**src/rtl/prod_accumulator.sv**
```systemverilog
// Frame-sum reduction stage for the multiplier product stream: accumulates unsigned
// beats with saturation, then offers the frame result on a valid/ready handshake.
module prod_accumulator #(
    parameter int IN_W    = 8,
    parameter int ACC_W   = 16,
    parameter int MAX_CNT = 16,
    parameter int CNT_W   = 5
) (
    input  logic             clk,
    input  logic             rst,
    input  logic             in_valid,
    output logic             in_ready,
    input  logic [IN_W-1:0]  in_data,
    input  logic             in_last,
    output logic [ACC_W-1:0] sum,
    output logic [CNT_W-1:0] count,
    output logic             ovf,
    output logic             sum_valid,
    input  logic             sum_ready
);

    typedef enum logic [1:0] {
        IDLE = 2'd0,
        ACC  = 2'd1,
        DONE = 2'd2
    } state_t;

    state_t state;

    logic             accept;
    logic [ACC_W-1:0] in_ext;
    logic [ACC_W:0]   add_full;
    logic [CNT_W-1:0] cnt_next;
    logic             close;

    // Handshakes: a beat moves on a rising edge with in_valid && in_ready, a result
    // moves with sum_valid && sum_ready; ready/valid outputs depend only on state.
    assign accept   = in_valid && in_ready;
    assign in_ext   = ACC_W'(in_data);
    assign add_full = {1'b0, sum} + {1'b0, in_ext};
    assign cnt_next = (state == IDLE) ? CNT_W'(1) : count + CNT_W'(1);
    assign close    = in_last || (cnt_next == CNT_W'(MAX_CNT));

    // in_data only reaches state under accept, so X on an idle bus never lands.
    always_ff @(posedge clk or posedge rst) begin
        if (rst) begin
            state     <= IDLE;
            sum       <= '0;
            count     <= '0;
            ovf       <= 1'b0;
            in_ready  <= 1'b1;
            sum_valid <= 1'b0;
        end else begin
            case (state)
                IDLE: begin
                    if (accept) begin
                        sum   <= in_ext;
                        count <= cnt_next;
                        ovf   <= 1'b0;
                        if (close) begin
                            state     <= DONE;
                            in_ready  <= 1'b0;
                            sum_valid <= 1'b1;
                        end else begin
                            state <= ACC;
                        end
                    end
                end
                ACC: begin
                    if (accept) begin
                        // Carry out of the widened add pins the sum at all-ones.
                        if (add_full[ACC_W]) begin
                            sum <= '1;
                            ovf <= 1'b1;
                        end else begin
                            sum <= add_full[ACC_W-1:0];
                        end
                        count <= cnt_next;
                        if (close) begin
                            state     <= DONE;
                            in_ready  <= 1'b0;
                            sum_valid <= 1'b1;
                        end
                    end
                end
                DONE: begin
                    if (sum_ready) begin
                        state     <= IDLE;
                        in_ready  <= 1'b1;
                        sum_valid <= 1'b0;
                    end
                end
                default: begin
                    state     <= IDLE;
                    in_ready  <= 1'b1;
                    sum_valid <= 1'b0;
                end
            endcase
        end
    end

endmodule
```
**config.mk**
```make
export PLATFORM = ihp-sg13g2
export DESIGN_NAME = prod_accumulator
export DESIGN_NICKNAME = d
export VERILOG_FILES = /design/src/rtl/prod_accumulator.sv
export SDC_FILE = /design/constraint.sdc
export NUM_CORES = 1
export LEC_CHECK = 0
export ABC_AREA = 1
export BUFFER_PORTS_ARGS = -buffer_cell sg13g2_buf_2
export CAP_MARGIN = 20
export CORE_UTILIZATION = 55
export DETAILED_ROUTE_END_ITERATION = 8
export GPL_TIMING_DRIVEN = 0
export PLACE_DENSITY = 0.81
export SLEW_MARGIN = 20
export SYNTH_ARGS = -nofsm -noshare
export SYNTH_HDL_FRONTEND = slang
export SYNTH_SLANG_ARGS = --single-unit
```
**constraint.sdc**
```tcl
create_clock -name clk -period 1.95 [get_ports clk]
set_clock_uncertainty 0.15 [all_clocks]
set_input_delay 0.0975 -clock clk [delete_from_list [all_inputs] [get_ports clk]]
set_output_delay 0.0975 -clock clk [all_outputs]
set_load 0.1 [all_outputs]
```
# Word-level counts from Yosys, hierarchy flattened
# Cells that the tools add are included.
# W data, S select, Z words.
# classes
addsub,2
mux,23
n_reduce_logical,10
n_eq_ne,10
# ops
operator,n
$mux W16,3
$pmux W16 S2,1
$add A16 B8 Y17,1
$mux W2,5
$ne A2 B2 Y1 const B,5
$mux W1,9
$reduce_and A4 Y1,2
$pmux W1 S2,3
$pmux W2 S3,1
$reduce_and A3 Y1,2
$add A5 B1 Y5 const B,1
$eq A5 B5 Y1 const B,1
$mux W5,1
$ne A2 B1 Y1 const B,2
$eq A2 B1 Y1 const B,1
$eq A2 B2 Y1 const B,1
$logic_not A2 Y1,1
$reduce_and A2 Y1,1
$reduce_bool A2 Y1,1
$reduce_or A2 Y1,1
$logic_and A1 B1 Y1,1
$logic_or A1 B1 Y1,1
# totals
in_bits,13
output_inout_bits,24
regBits,26

# Depth between registers and ports, before layout
# Gate-level depths: netlist of run 1.
# logic_depth
ltp_word,7
ltp_mapped,16

# Worst setup path after synthesis of run 1
# No wires, ideal clock.
# synth_path
kind,register to register
startpoint,register sum[0]
endpoint,register ovf
period_less_slack_ns,1.940
setup_time_ns,0.123
setup_slack_ns,0.010
arrival_time_ns,1.666
n_path_buf,1
stages_incl_launch_ff,16
t_required_ns,1.677
cell_sequence,dfrbpq_1 > nand2_2 > o21ai_1 > nand2_1 > nand2_2 > nand2_2 > nand2_2 > nand3_1 > nand2_2 > nand2_2 > nand2_2 > nand4_1 > buf_4 > nor2_2 > nor2_1 > nor2_1
# synth_via
elab_chain_cells,3
# synth_rtl
item,line_no,rtl
start: declaration,15,"output logic [ACC_W-1:0] sum,"
start signal: assignment,57,sum <= in_ext;
start signal: assignment,76,sum <= add_full[ACC_W-1:0];
$add A16 B8 Y17,40,"assign add_full = {1'b0, sum} + {1'b0, in_ext};"
$ne A2 B2 Y1 (no line),-,
$reduce_and A4 Y1 (no line),-,
end signal: assignment,50,ovf <= 1'b0;
end signal: assignment,59,ovf <= 1'b0;
end signal: assignment,74,ovf <= 1'b1;
end: declaration,17,"output logic ovf,"
# Every way passes these cells.
# A chain may end at the register's enable or synchronous reset.

# Worst setup path in the final report of run 1
# layout_path
startpoint,register sum[0]
endpoint,register sum[8]
# layout_via
elab_chain_cells,4
# layout_rtl
item,line_no,rtl
$add A16 B8 Y17,40,
$mux W16,72,if (add_full[ACC_W]) begin
$mux W16,70,if (accept) begin
$pmux W16 S2,54,case (state)
# Every way passes these cells. The select of a mux whose other input is x is not followed.

==> results of run 1 <==
==> worst paths after layout <==
check | endpoint | slack (ns) | startpoint | cells past startpoint
max | sum[8] | 0.18 | sum[0] | 15
min | sum[4] | 0.04 | in_data[4] | 5
max reg2reg | sum[8] | 0.18 | sum[0] | 15
min reg2reg | count[3] | 0.15 | count[3] | 2
max in group asynchronous | sum[11] | 0.97 | rst | 5
min in group asynchronous | state[1] | 0.12 | rst | 3
==> registers in the layout (all words and copies together), names as in the netlist <==
signal,count
sum,16
count,5
state,2
in_ready,1
ovf,1
sum_valid,1
==> synth_stat cells <==
cell | instances | area share
nor2_1 | 15 | 0.037
nand3_1 | 14 | 0.043
xor2_1 | 3 | 0.015
nand2_1 | 58 | 0.14
a21oi_2 | 1 | 0.0049
nand2b_1 | 11 | 0.034
nor2b_1 | 1 | 0.0031
a21oi_1 | 14 | 0.043
nand4_1 | 3 | 0.011
xnor2_1 | 10 | 0.049
dfrbpq_1 | 26 | 0.43
inv_1 | 29 | 0.054
buf_4 | 1 | 0.0049
nor3_1 | 2 | 0.0062
nand2_2 | 7 | 0.026
nor2_2 | 1 | 0.0037
and2_1 | 1 | 0.0031
o21ai_1 | 23 | 0.071
buf_1 | 5 | 0.012
==> final cells by class <==
class / instances / area (um^2) / share of cell area
Buffer: 6 / 50.8 / 0.0147
Timing Repair Buffer: 49 / 441 / 0.127
Multi-Input combinational cell: 164 / 1450 / 0.420
Clock buffer: 5 / 72.6 / 0.0210
Sequential cell: 26 / 1270 / 0.368
Clock inverter: 2 / 10.9 / 0.00315
Inverter: 29 / 158 / 0.0456
==> metrics by stage <==
step | utilization | setup TNS [ns] | power (W) | hold WS [ns]
final | 0.701 | 0 | 0.00247 | 0.0446
after global placement | 0.661 | 0 | 0.00222 | 0.140
after floorplan | - | 0 | 0.00201 | 0.0721
after detailed placement | 0.674 | 0 | 0.00226 | 0.142
after global routing | 0.701 | -0.00838 | 0.00261 | 0.0443
after CTS | 0.699 | 0 | 0.00248 | 0.0366
==> layout by cell type (no fill, tap or decap), types with 2 or more instances in the layout <==
master / Yosys / layout
nand3_1: 14 / 14
nand2_1: 58 / 58
nand4_1: 3 / 3
a21oi_1: 14 / 14
dfrbpq_1: 26 / 26
inv_1: 29 / 31
dlygate4sd3_1: 0 / 2
xnor2_1: 10 / 10
nor3_1: 2 / 2
xor2_1: 3 / 3
buf_2: 0 / 37
nand2b_1: 11 / 11
buf_4: 1 / 6
buf_1: 5 / 15
nor2_1: 15 / 15
nand2_2: 7 / 7
o21ai_1: 23 / 23
==> repair_timing <==
item / CTS / global route
hold buffers: 2 / 0
gates cloned: 0 / 0
setup endpoints to repair: 8 / 8
resized for setup: 0 / 1
setup buffers: 1 / 1
pin swaps: 0 / 1
endpoints found under the hold margin: 2 / 0
==> cells by family (layout without fill, tap and decap cells) <==
group / Yosys count / after routing / share of synthesized area
AOI/OAI and AO/OA: 38 / 38 / 0.119
xor gates and xnor gates: 13 / 13 / 0.0643
buffers and inverters: 35 / 91 / 0.0711
DFF: 26 / 26 / 0.434
and+or+nand+nor: 113 / 113 / 0.311
==> per-layer routing <==
metal,up-vias,GRT usage,share of wire,wire (um)
Metal1,842,-,-,-
Metal5,-,0,0,0
Metal3,21,0.107,0.44,2400
Metal2,643,0.171,0.54,2920
Metal4,0,0,0.016,89
==> tightest hold or removal path, delay by kind of cell <==
kind | cells | cell delay, ns
AND/OR/NAND/NOR | 2 | 0.08
buffers and inverters | 2 | 0.10
AO/OA/AOI/OAI | 1 | 0.07
==> report_power, final <==
| part | internal [W] | switching (W) | total [W] |
|---|---|---|---|
| clock | 0.0000980 | 0.000116 | 0.000214 |
| sequential | 0.000956 | 0.0000956 | 0.00105 |
| combinational | 0.000315 | 0.000889 | 0.00120 |
| total | 0.00137 | 0.00110 | 0.00247 |
==> impl_metrics.csv, run 1 <==
group,metric,value,unit
power,vdd_drop_max,11.7,mV
yosys,syn_inst,225,
final_layout,fin_nets,294,
global_routing,grt_pass1_wl,9.01,mm
worst_setup_path,slowest_stage,"dfrbpq_1",
floorplanning,dieArea,11700,um^2
drt,detail-route-antenna-nets,0,
floorplanning,core_area,4930,um^2
floorplanning,die_height,108,um
sta,fmax,564,MHz
power,p_per_area,714,nW/um^2
worst_setup_path,slowest_delay,0.23,ns
drt,drt_first_pass_iters,4,
worst_setup_path,cp_top_family,"simple AND/OR/NAND/NOR gates",
worst_setup_path,path_class,"reg -> reg",
job,cap_violations,0,
placed_design,dpl.cell_count,270,
floorplanning,initial_core_util,0.595,
global_routing,antenna_found_initial,0,
floorplanning,die_x,108,um
sta,maxSlewViolCount,0,
yosys,syn-cell-area,2930,um^2
drt,drt_iter0_markers,91,
floorplanning,tap_cells,0,
worst_setup_path,cp_common_cell,"nand2_2",
final_layout,antenna_cells,0,
hold_path,worstHoldPathType,"in -> reg",
worst_setup_path,endpoint_kind,"register",
worst_setup_path,startpoint_type,"register",
worst_setup_path,worstPathRequired,1.88,ns
placed_design,globalplace.congestion,0.474,
sta,fin_crit_sh,0.909,
yosys,synth-seq-cells,26,
yosys,syn-num-nets,238,
placed_design,place_ws,0.00477,ns
sta,drv_fanout,0,
sta,slew_headroom,0.882,
global_routing,grt_max_degree,9,
drt,routed_wl,5.41,mm
yosys,synth_cell_types,19,
yosys,synth_seq_area_share,0.434,
clocking,cts_made_buffers,5,
drt,num_vias,1506,
final_layout,nFillCells,268,
drt,avgViaCountPerCell,5.36,
clocking,htreeDepth,2,
yosys,syn_area_per_cell,13.0,um^2
sta,worst_slew_pin_slew,0.296,ns
drt,wl_per_cell,19.3,um
sta,setup_viol,0,
floorplanning,num_rows,18,
status,status,"finished clean",
clocking,insertion_delay,0.19,ns
placed_design,port_buffers,36,
worst_setup_path,crit_buf_inv,2,
clocking,root_buffer,"buf_4",
final_layout,final_layout_size_suffix_gt1_frac,0.185,
clocking,clk_pin_slew,0.05,ns
global_routing,grt.total_usage,0.0673,
worst_setup_path,cp_max_fo,8,
yosys,yosysWarnings,1,
sta,timing.final.ws_setup,0.177,ns
clocking,clk_path_buf_depth,2,
global_routing,grt_pass1_vias,1553,
final_layout,areaGrowthSynthToFinish,17.9,%
worst_setup_path,worst_ep_arrival_time,1.70,ns
clocking,cts_tree,"done",
final_layout,fin_area,3460,um^2
sta,fin_crit,1.77,ns
placed_design,dpl_cell_area,3330,um^2
placed_design,hpwl,4.30,mm
floorplanning,pin_count,37,
final_layout,final_cells,281,
worst_setup_path,cp_cell_sequence,"nand2_2 -> o21ai_1 -> nand2_1 -> nand2_2 -> nand2_2 -> nand2_2 -> nand3_1 -> nand2_2 -> nand2_2 -> nand2_2 -> nand4_1 -> buf_4 -> buf_2 -> a21oi_2 -> nand2b_1",
drt,drc,0,
global_routing,overflow,0,
clocking,cts.sinks,26,
sta,finalHoldViolCount,0,
power,p_leak,107,nW
Note: power is estimated with default switching activity, not from simulation.
==> run 2: changes to the inputs <==
--- a/config.mk
+++ b/config.mk
@@ -13,2 +13,3 @@
 export GPL_TIMING_DRIVEN = 0
+export MAX_ROUTING_LAYER = Metal4
 export PLACE_DENSITY = 0.81
--- a/constraint.sdc
+++ b/constraint.sdc
@@ -4,2 +4,2 @@
 set_output_delay 0.0975 -clock clk [all_outputs]
-set_load 0.1 [all_outputs]
+set_load 0.01 [all_outputs]
==> impl_metrics.csv, run 2 (synthesized netlist as in run 1, its figures left out) <==
group,metric,value,unit
status,status,"finished clean",
clocking,clk_pin_slew,0.05,ns
floorplanning,core_area,4930,um^2
drt,drt_iter0_markers,84,
job,cap_violations,0,
drt,drc,0,
global_routing,antenna_found_initial,0,
sta,slew_headroom,0.882,
hold_path,min_path_cells,5,
worst_setup_path,rr_worst_depth,16,
drt,avgViaCountPerCell,5.37,
final_layout,regMostFlops,"sum",
drt,drt_first_pass_iters,4,
global_routing,grt_pass1_wl,9.03,mm
drt,wl_per_cell,19.2,um
final_layout,areaGrowthSynthToFinish,17.9,%
final_layout,nFillCells,268,
final_layout,final_layout_size_suffix_gt1_frac,0.185,
worst_setup_path,regToRegSetupSlack,0.17,ns
clocking,root_buffer,"buf_4",
sta,worst_slew_pin_slew,0.295,ns
drt,routed_wl,5.39,mm
sta,setup_viol,0,
worst_setup_path,endpoint,"sum[9]",
hold_path,worstHoldPathType,"in -> reg",
worst_setup_path,rr_endpoint,"sum[9]",
placed_design,globalplace.congestion,0.585,
power,p_per_area,578,nW/um^2
clocking,cts.sinks,26,
final_layout,largestRegisters,"sum (16), count (5), state (2)",
drt,num_vias,1508,
floorplanning,initial_core_util,0.595,
power,vdd_drop_max,11.0,mV
placed_design,port_buffers,36,
worst_setup_path,cp_cell_sequence,"nand2_2 -> o21ai_1 -> nand2_1 -> nand2_2 -> nand2_2 -> nand2_2 -> nand3_1 -> nand2_2 -> nand2_2 -> nand2_2 -> nand4_1 -> buf_4 -> buf_2 -> o21ai_1 -> nand2_1 -> nand2_1",
floorplanning,die_height,108,um
floorplanning,die_x,108,um
floorplanning,dieArea,11700,um^2
power,p_leak,107,nW
worst_setup_path,slowest_stage,"dfrbpq_1",
final_layout,antenna_cells,0,
worst_setup_path,path_class,"reg -> reg",
drt,detail-route-antenna-nets,0,
worst_setup_path,worstPathRequired,1.88,ns
final_layout,utilization,0.701,
final_layout,fin_nets,294,
worst_setup_path,crit_start,"sum[0]",
floorplanning,tap_cells,0,
sta,fin_crit,1.78,ns
floorplanning,pin_count,37,
sta,fmax,563,MHz
worst_setup_path,cp_common_cell,"nand2_2",
placed_design,hpwl,4.30,mm
sta,drv_fanout,0,
worst_setup_path,cp_max_fo,8,
global_routing,grt_pass1_vias,1559,
final_layout,final_cells,281,
global_routing,grt_max_degree,9,
worst_setup_path,startpoint_type,"register",
global_routing,grt.total_usage,0.0940,
global_routing,overflow,0,
clocking,cts_made_buffers,5,
clocking,cts_tree,"done",
floorplanning,num_rows,18,
sta,maxSlewViolCount,0,
worst_setup_path,worst_ep_arrival_time,1.71,ns
clocking,clk_path_buf_depth,2,
worst_setup_path,slowest_delay,0.23,ns
clocking,htreeDepth,2,
final_layout,final_common_cell,"nand2_1",
sta,finalHoldViolCount,0,
final_layout,largest_reg_flops,16,
placed_design,dpl.cell_count,270,
clocking,insertion_delay,0.19,ns
sta,fin_crit_sh,0.911,
worst_setup_path,rr_startpoint,"sum[0]",
worst_setup_path,endpoint_kind,"register",
final_layout,most-common-layout-cells,"nand2_1 (58), buf_2 (37), inv_1 (31)",
==> run 2: cell counts in the layout (fill, tap and decap cells not counted) <==
Identical to the previous run, type by type.
==> run 2: cell type report <==
cell class	count	area, um^2	share of cell area
Timing Repair Buffer	49	441	0.127
Clock inverter	2	10.9	0.00315
Buffer	6	50.8	0.0147
Inverter	29	158	0.0456
Sequential cell	26	1270	0.368
Multi-Input combinational cell	164	1450	0.420
Clock buffer	5	72.6	0.0210
==> run 2: metrics by stage <==
step	hold WS (ns)	setup TNS (ns)	area [um^2]	power (W)	setup WS, ns
2_1_floorplan	0.0721	0	2930	0.00154	0.354
3_3_place_gp	0.140	0	3260	0.00175	0.159
3_5_place_dp	0.142	0	3330	0.00179	0.00477
4_1_cts	0.0366	0	3450	0.00201	0.0952
5_1_grt	0.0443	-0.00838	3460	0.00214	-0.00638
6_report	0.0444	0	3460	0.00200	0.174
==> run 2: critical path, delay by kind of cell (launching register included) <==
family,cells,cell delay (ns)
AND/OR/NAND/NOR,12,0.86
buffers and inverters,2,0.25
flip-flops,1,0.23
AO/OA/AOI/OAI,2,0.18
==> run 2: worst min path at each step <==
| stage | from | to |
|---|---|---|
| after CTS | in_data[6] | sum[6] |
| final | in_data[6] | sum[6] |
| after global routing | in_data[7] | sum[7] |
| after floorplan | in_last | state[0] |
| after detailed placement | sum_valid | sum_valid |
| after global placement | count[3] | count[3] |
==> run 2: where the power goes <==
part           switching [W]  internal, W
Sequential         0.0000951     0.000956
Clock               0.000117    0.0000980
Combinational       0.000423     0.000310
==> run 2: per-layer routing <==
metal   track usage  vias to the layer above  wire [um]
Metal1            -                      843          -
Metal2        0.171                      641       2910
Metal3        0.107                       24       2370
Metal4            0                        0        102
Metal5            -                        -          0
==> run 2: what timing repair did <==
item                       CTS  global route
pin swaps                    0             1
resized for setup            0             1
hold endpoints to repair     2             0
setup endpoints to repair    8             8
setup buffers                1             1
hold buffers                 2             0
==> run 3: changes to the inputs <==
- CAP_MARGIN: 20 -> default
- REMOVE_ABC_BUFFERS: default -> 1
==> impl_metrics.csv, run 3 (synthesized netlist as in run 1, its figures left out) <==
group,metric,value,unit
status,status,"finished clean",
drt,num_vias,1501,
drt,drt_iter0_markers,88,
floorplanning,num_rows,18,
worst_setup_path,worstPathRequired,1.87,ns
worst_setup_path,rr_startpoint,"sum[0]",
hold_path,min_to,"sum[6]",
final_layout,largestRegisters,"sum (16), count (5), state (2)",
hold_path,worstHoldPathType,"in -> reg",
floorplanning,pin_count,37,
placed_design,port_buffers,36,
clocking,htreeDepth,2,
power,p_per_area,581,nW/um^2
sta,setup_viol,0,
worst_setup_path,rr_endpoint,"sum[10]",
placed_design,hpwl,4.22,mm
sta,finalSetupTns,0,ns
placed_design,dpl.cell_count,269,
clocking,cts_tree,"done",
global_routing,overflow,0,
clocking,cts.sinks,26,
clocking,post-cts-setup-buffers,0,
sta,rsz0062_at_grt,"false",
final_layout,regMostFlops,"sum",
global_routing,grt_pass1_wl,8.86,mm
floorplanning,die_x,108,um
clocking,insertion_delay,0.20,ns
sta,timing.final.ws_setup,0.124,ns
floorplanning,initial_core_util,0.595,
worst_setup_path,cp_max_fo,8,
floorplanning,tap_cells,0,
final_layout,most-common-layout-cells,"nand2_1 (58), buf_2 (38), inv_1 (31)",
drt,routed_wl,5.38,mm
power,p_leak,110,nW
drt,detail-route-antenna-nets,0,
clocking,root_buffer,"buf_4",
placed_design,globalplace.congestion,0.601,
floorplanning,die_height,108,um
job,cap_violations,0,
final_layout,final_layout_size_suffix_gt1_frac,0.187,
sta,fin_crit,1.83,ns
sta,drv_fanout,0,
final_layout,final_cells,278,
hold_path,min_from,"in_data[6]",
sta,finalHoldViolCount,0,
global_routing,grt_pass1_vias,1503,
drt,wl_per_cell,19.4,um
worst_setup_path,path_class,"reg -> reg",
final_layout,antenna_cells,0,
worst_setup_path,rr_worst_depth,16,
final_layout,nFillCells,258,
global_routing,antenna_found_initial,0,
drt,avgViaCountPerCell,5.40,
sta,maxSlewViolCount,0,
global_routing,grt_max_degree,9,
global_routing,grt.total_usage,0.0915,
floorplanning,dieArea,11700,um^2
worst_setup_path,startpoint_type,"register",
final_layout,fin_nets,291,
drt,drt_first_pass_iters,4,
sta,worst_slew_pin_slew,0.260,ns
hold_path,min_path_cells,5,
floorplanning,core_area,4930,um^2
sta,fin_crit_sh,0.936,
worst_setup_path,worst_ep_arrival_time,1.75,ns
final_layout,final_common_cell,"nand2_1",
worst_setup_path,regToRegSetupSlack,0.12,ns
power,vdd_drop_max,15.5,mV
clocking,clk_pin_slew,0.05,ns
final_layout,largest_reg_flops,16,
placed_design,place_ws,0.0723,ns
clocking,clk_path_buf_depth,2,
sta,fmax,548,MHz
drt,drc,0,
worst_setup_path,endpoint_kind,"register",
final_layout,areaGrowthSynthToFinish,16.9,%
clocking,cts_made_buffers,5,
sta,slew_headroom,0.896,
run 3: cell count changes in the layout (fill, tap and decap cells not counted), sizes merged:
| cell | before | now |
|---|---|---|
| buf | 58 | 55 |
run 3: metal layers:
metal,vias to the layer above,global-route usage,routed length [um]
Metal1,834,-,-
Metal2,648,0.174,2910
Metal4,0,0,99
Metal5,-,-,0
Metal3,19,0.0977,2370
run 3: stage by stage:
stage	instance area (um^2)	power, W	util	hold WS [ns]
floorplan	2880	0.00153	-	0.0721
global placement	3210	0.00174	0.651	0.142
detailed placement	3310	0.00179	0.671	0.141
CTS	3430	0.00200	0.695	0.0216
global route	3430	0.00213	0.696	0.0346
finish	3430	0.00199	0.696	0.0278
run 3: how the worst max path moves through the flow:
stage	from	end	slack (ns)	cells past startpoint
floorplan	sum[0]	sum[10]	0.16	14
global placement	state[1]	sum[12]	-0.24	7
detailed placement	sum[0]	sum[10]	0.07	16
CTS	sum[0]	sum[10]	0.06	16
global route	sum[0]	sum[9]	0.01	16
finish	sum[0]	sum[10]	0.12	16
run 3: repair_timing:
action / in CTS / in global routing
resized for setup: 0 / 2
endpoints found under the setup margin: 0 / 8
hold endpoints to repair: 2 / 0
hold buffers: 2 / 0
run 3: critical path: stages, from the launching register on:
cell	delay, ns
dfrbpq_1	0.25
nand2_2	0.08
o21ai_1	0.14
nand2_1	0.09
nand2_2	0.05
nand2_2	0.06
nand2_2	0.04
nand3_1	0.08
nand2_2	0.06
nand2_2	0.06
nand2_2	0.09
nand4_1	0.10
buf_2	0.13
buf_2	0.13
nand2_1	0.06
nand2_1	0.06
o21ai_1	0.05
run 3: where the power goes:
group	internal (W)	switching, W
registers	0.000956	0.0000988
clock network	0.0000980	0.000118
logic	0.000305	0.000418
total	0.00136	0.000635
run 3: cell type report:
type | instances | area (um^2) | area share
clock buffer | 5 | 72.6 | 0.0212
clock inverter | 2 | 10.9 | 0.00317
inverter | 29 | 158 | 0.0460
multi-input combinational | 164 | 1450 | 0.423
sequential | 26 | 1270 | 0.371
timing repair buffer | 52 | 464 | 0.135
